**config.mk**
```make
export PLATFORM = asap7
export DESIGN_NAME = countdown_timer
export DESIGN_NICKNAME = d
export VERILOG_FILES = /design/src/rtl/countdown_timer.sv
export SDC_FILE = /design/constraint.sdc
export NUM_CORES = 1
export LEC_CHECK = 0
export ABC_AREA = 1
export BUFFER_PORTS_ARGS = -buffer_cell BUFx2_ASAP7_75t_R
export CORE_ASPECT_RATIO = 0.75
export CORE_MARGIN = 1
export CORE_UTILIZATION = 62
export CORNER = TC
export DETAILED_ROUTE_END_ITERATION = 8
export PLACE_DENSITY = 0.9
export SYNTH_ARGS = -nofsm -noshare
export SYNTH_HDL_FRONTEND = slang
export SYNTH_SLANG_ARGS = --single-unit
```
**constraint.sdc**
```tcl
# times in ps, capacitances in fF
create_clock -name clk -period 877 [get_ports clk]
set_input_delay 131.55 -clock clk [delete_from_list [all_inputs] [get_ports clk]]
set_output_delay 131.55 -clock clk [all_outputs]
set_load 1 [all_outputs]
```
**src/rtl/countdown_timer.sv**
```systemverilog
// BCD mm:ss countdown timer driven by a 1 Hz enable tick.
// Handles load, start, pause and the alarm that follows expiry.
// Control pulses act on any clock edge. Counting and alarm timing only
// advance on edges where en_1hz is high.
// Within one cycle the inputs are ranked rst > load > pause > start > en_1hz.
// An input that the current state ignores does not block the lower-ranked ones.
// Build option: define COUNTDOWN_AUTO_RELOAD_EN to enable auto-reload.
// At expiry the count then reloads and keeps running, and the alarm times
// out on its own, independent of the FSM.
//
// state | meaning
// IDLE  | stopped; waiting for load or start
// RUN   | counting down once per en_1hz tick
// PAUSE | halted mid-count; start resumes
// ALARM | count expired; alarm asserted until acknowledged or timed out
module countdown_timer #(
    parameter int unsigned ALARM_TICKS = 5
) (
    input  logic       clk,
    input  logic       rst,
    input  logic       en_1hz,
    input  logic       load,
    input  logic [7:0] load_min,
    input  logic [7:0] load_sec,
    input  logic       start,
    input  logic       pause,
    output logic [7:0] min_bcd,
    output logic [7:0] sec_bcd,
    output logic       running,
    output logic       done,
    output logic       alarm
);

`ifdef COUNTDOWN_AUTO_RELOAD_EN
    localparam bit AUTO_RELOAD = 1'b1;
`else
    localparam bit AUTO_RELOAD = 1'b0;
`endif

    typedef enum logic [1:0] {IDLE, RUN, PAUSE, ALARM} state_t;

    state_t      state;
    logic [7:0]  rld_min;
    logic [7:0]  rld_sec;
    logic [7:0]  alarm_cnt;

    logic [7:0]  ld_min;
    logic [7:0]  ld_sec;
    logic [15:0] dec_val;
    logic        count_zero;
    logic        dec_zero;
    logic        reload_nz;
    logic        alarm_last;
    logic        alarm_ack;

    // Clamp each digit to its largest legal value so that bad BCD never reaches the counter.
    function automatic logic [7:0] clamp_digits(input logic [7:0] v, input logic [3:0] tens_max);
        logic [3:0] t;
        logic [3:0] o;
        t = (v[7:4] > tens_max) ? tens_max : v[7:4];
        o = (v[3:0] > 4'd9) ? 4'd9 : v[3:0];
        return {t, o};
    endfunction

    // Subtract one second from mm:ss, borrowing across the BCD digit boundaries.
    function automatic logic [15:0] dec_mmss(input logic [7:0] m, input logic [7:0] s);
        logic [7:0] nm;
        logic [7:0] ns;
        nm = m;
        ns = s;
        if (s[3:0] != 4'd0) begin
            ns[3:0] = s[3:0] - 4'd1;
        end else if (s[7:4] != 4'd0) begin
            ns = {s[7:4] - 4'd1, 4'd9};
        end else if (m != 8'h00) begin
            ns = 8'h59;
            if (m[3:0] != 4'd0) nm[3:0] = m[3:0] - 4'd1;
            else                nm = {m[7:4] - 4'd1, 4'd9};
        end
        return {nm, ns};
    endfunction

    // Next-value helpers shared by the FSM.
    always_comb begin
        ld_min     = clamp_digits(load_min, 4'd9);
        ld_sec     = clamp_digits(load_sec, 4'd5);
        dec_val    = dec_mmss(min_bcd, sec_bcd);
        count_zero = (min_bcd == 8'h00) && (sec_bcd == 8'h00);
        dec_zero   = (dec_val == 16'h0000);
        reload_nz  = (rld_min != 8'h00) || (rld_sec != 8'h00);
        // The alarm ends on the tick at which its counter reaches ALARM_TICKS-1.
        alarm_last = ((32'(alarm_cnt) + 32'd1) >= (ALARM_TICKS - 32'd1));
        // With auto-reload, an alarm that rings while running is only acknowledged.
        alarm_ack  = AUTO_RELOAD && alarm && (pause || start);
    end

    // Main FSM with registered count, running, done and alarm outputs.
    always_ff @(posedge clk) begin
        if (rst) begin
            state     <= IDLE;
            min_bcd   <= 8'h00;
            sec_bcd   <= 8'h00;
            rld_min   <= 8'h00;
            rld_sec   <= 8'h00;
            running   <= 1'b0;
            done      <= 1'b0;
            alarm     <= 1'b0;
            alarm_cnt <= 8'd0;
        end else begin
            done <= 1'b0;
            if (load && state != RUN) begin
                min_bcd   <= ld_min;
                sec_bcd   <= ld_sec;
                rld_min   <= ld_min;
                rld_sec   <= ld_sec;
                state     <= IDLE;
                running   <= 1'b0;
                alarm     <= 1'b0;
                alarm_cnt <= 8'd0;
            end else begin
                case (state)
                    IDLE, PAUSE: begin
                        if (start && !count_zero) begin
                            state   <= RUN;
                            running <= 1'b1;
                        end
                    end
                    RUN: begin
                        if (AUTO_RELOAD && alarm) begin
                            if (pause || start) begin
                                alarm <= 1'b0;
                            end else if (en_1hz) begin
                                if (alarm_last) alarm <= 1'b0;
                                else            alarm_cnt <= alarm_cnt + 8'd1;
                            end
                        end
                        if (pause && !alarm_ack) begin
                            state   <= PAUSE;
                            running <= 1'b0;
                        end else if (en_1hz) begin
                            if (dec_zero) begin
                                done      <= 1'b1;
                                alarm     <= 1'b1;
                                alarm_cnt <= 8'd0;
                                if (AUTO_RELOAD && reload_nz) begin
                                    min_bcd <= rld_min;
                                    sec_bcd <= rld_sec;
                                end else begin
                                    min_bcd <= 8'h00;
                                    sec_bcd <= 8'h00;
                                    state   <= ALARM;
                                    running <= 1'b0;
                                end
                            end else begin
                                min_bcd <= dec_val[15:8];
                                sec_bcd <= dec_val[7:0];
                            end
                        end
                    end
                    ALARM: begin
                        if (pause || start) begin
                            alarm <= 1'b0;
                            state <= IDLE;
                        end else if (en_1hz) begin
                            if (alarm_last) begin
                                alarm <= 1'b0;
                                state <= IDLE;
                            end else begin
                                alarm_cnt <= alarm_cnt + 8'd1;
                            end
                        end
                    end
                    default: begin
                        state   <= IDLE;
                        running <= 1'b0;
                    end
                endcase
            end
        end
    end

endmodule

```
==> impl_metrics.csv <==
group,metric,value,unit
drt,vias,2623,
clock_network,htree_levels,2,
power_and_ir_drop,vdd_drop_max,1398,uV
clock_network,clk_latency,52,ps
synth,synth_async_sr_flop_share,0,
sta,setup_viol,0,
clock_network,cts.sinks,29,
synth,synth_nets,334,
synth,syn_inst,312,
critical_path,slowest_stage,"INVx1",
hold_path,hold_class,"reg -> reg",
sta,timing.final.crit_share,0.5453,
critical_path,r2r_start,"state[1]",
floorplan,rows,23,
synth,ys_ff_latch,29,
clock_network,ctsHoldBuffers,0,
grt,track_usage,0.09641,
drt,drt-total-wl,670,um
clock_network,cts_tree,"done",
floorplan,initial_core_util,0.6492,
sta,timing.hold.ws,52.68,ps
grt,grt_pass1_vias,2435,
grt,grt_max_degree,17,
critical_path,cpPeakStageDelay,82,ps
grt,grt_pass1_wl,1.089,mm
sta,maxSlewHeadroom,0.5234,
drt,first_pass_iters,3,
synth,yosys.area.top_type,"DFFHQNx1",
sta,setup_tns,0,ps
drt,routed_via_density,6.624,
placement,hpwlAfterDp,552.3,um
final_layout,area_delta_synth_final,11.75,%
synth,post-synth-top-count-cell,"INVx1",
drt,drc,0,
hold_path,hp-start,"running",
drt,wl_per_cell,1.692,um
critical_path,critical_path_required,915,ps
final_layout,nets,371,
sta,finalHoldViolCount,0,
clock_network,post-cts-setup-buffer-count,0,
synth,synth_top_cell_area_share,0.2443,
sta,grt_setup_unrepaired,"no",
grt,grt_overflow_total,0,
synth,synth_cell_types,27,
sta,tightest_slew,152.5,ps
clock_network,cts_resized,0,
sta,fmax,2091,MHz
final_layout,drive_gt1_frac,0.2829,
sta,finalCriticalPeriod,478.2,ps
critical_path,crit_chain,"INVx1 -> NOR2x1 -> NOR2x1 -> INVx1 -> AND2x2 -> INVx1 -> OA21x2 -> OA21x2",
synth,synthTopCellsByArea,"DFFHQNx1, NAND2x1, NOR2x1",
critical_path,arrival,517,ps
clock_network,cts.reportedPaths.clkPinSlew,29,ps
clock_network,cts-root-buf,"BUFx2",
floorplan,io_pins,41,
synth,ys_seq_area_frac,0.2443,
synth,syn_area_per_cell,0.1109,sq um
clock_network,cts_made_buffers,5,
flow_run,drv_cap,0,
critical_path,timing.rr.end,"min_bcd[5]",
power_and_ir_drop,leakage,29.69,nW
synth,netlist_area,34.61,sq um
critical_path,startpoint_type,"register",
synth,synth_flop_cell,"DFFHQNx1",
drt,drt-initial-drc-count,52,
synth,ys_warn_count,1,
critical_path,path_class,"reg -> reg",
critical_path,reg2reg_depth,8,
hold_path,hold_path_depth,1,
clock_network,cts.path.max_buffers,2,
critical_path,r2r_setup_slack,399,ps
floorplan,dieArea,90.01,sq um
floorplan,core-area,53.32,sq um
critical_path,cp_max_fo,16,
hold_path,min_to,"running",
final_layout,fillCellCount,280,
power_and_ir_drop,powerDensity,3546,nW/um^2
floorplan,die_x,10.63,um
critical_path,end_kind,"register",
critical_path,critPathMostFrequentCell,"INVx1",
sta,fin_worst_skew,5.524,ps
placement,port_buffers,40,
placement,gp_congestion,0.5435,
synth,ys_top_cells_by_count,"INVx1, NAND2x1, NOR2x1",
final_layout,diodes,0,
power_and_ir_drop,report.power.total,137.2,uW
outcome,status,"complete, no violations",
drt,final_antenna_net_count,0,
floorplan,die_h,8.470,um
sta,slew_viol_final,0,
[layout by cell type (no fill, tap or decap), types with 3 or more instances in the layout]
cell type | netlist | final
OA211x2 | 3 | 3
NOR2x1 | 38 | 38
OAI21x1 | 18 | 18
AND2x2 | 11 | 11
NAND2x2 | 7 | 7
AO21x1 | 20 | 20
OA21x2 | 17 | 17
AOI21x1 | 23 | 23
AND3x1 | 3 | 3
DFFHQNx1 | 29 | 29
BUFx2 | 8 | 45
AND3x2 | 4 | 4
XOR2x2 | 4 | 4
INVx1 | 61 | 61
NAND3x1 | 6 | 6
NOR2x2 | 4 | 4
NOR3x1 | 5 | 5
NAND2x1 | 38 | 38
[cell families (layout without fill, tap and decap cells)]
family / count (synthesis) / after routing / synth area share
simple gates: 122 / 122 / 0.3597
buf+inv: 71 / 109 / 0.1057
xor+xnor: 4 / 4 / 0.01853
compound gates: 86 / 86 / 0.2717
flops: 29 / 29 / 0.2443
[worst max-delay path by stage]
stage                     startpoint      endpoint  slack, ps  depth (start not counted)
after floorplan           sec_bcd[1]  alarm_cnt[2]        501                         12
after global placement          load    min_bcd[4]        364                          8
after detailed placement        load    min_bcd[4]        356                          8
after CTS                   state[1]    min_bcd[4]        407                          8
after global routing        state[1]    min_bcd[4]        381                          8
final                       state[1]    min_bcd[5]        399                          8
[sequential cells by signal, summed over array words and instances, names as in the netlist]
register	count
alarm_cnt	8
min_bcd	8
sec_bcd	8
state	2
alarm	1
done	1
running	1
[metal layers]
| metal | GRT usage | wire [um] |
|---|---|---|
| M7 | 0 | 0 |
| M6 | 0 | 0 |
| M4 | 0.03470 | 87 |
| M5 | 0.01824 | 14 |
| M2 | 0.2340 | 268 |
| M3 | 0.1804 | 300 |
[critical path, delay by kind of cell (launching register included)]
family	cells	cell delay, ps
buffers and inverters	3	184
and+or+nand+nor	3	150
AOI/OAI and AO/OA	2	69
DFF	1	57
[through the flow]
stage / util / instances / setup slack, ps / instance area (sq um)
2_1_floorplan: - / 312 / 501.0 / 34.61
5_1_grt: 0.7255 / 396 / 381.1 / 38.68
3_5_place_dp: 0.7104 / 388 / 355.8 / 37.88
3_3_place_gp: 0.7104 / 388 / 363.9 / 37.88
4_1_cts: 0.7255 / 396 / 406.6 / 38.68
6_report: 0.7255 / 396 / 398.8 / 38.68
[report_power, final]
group | switching, mW | internal, mW
clock | 0.0141 | 0.0147
sequential | 0.00407 | 0.0424
combinational | 0.0384 | 0.0235
total | 0.0566 | 0.0806
[cell type report]
class	instances	area [sq um]	area share
well taps	46	1.341	0.03468
clock buffers	8	0.8019	0.02073
repair buffers	40	2.916	0.07539
multi-input cells	212	22.50	0.5816
flip-flops and latches	29	8.456	0.2186
inverters	61	2.668	0.06898
Note: power is estimated with default switching activity, not from simulation.
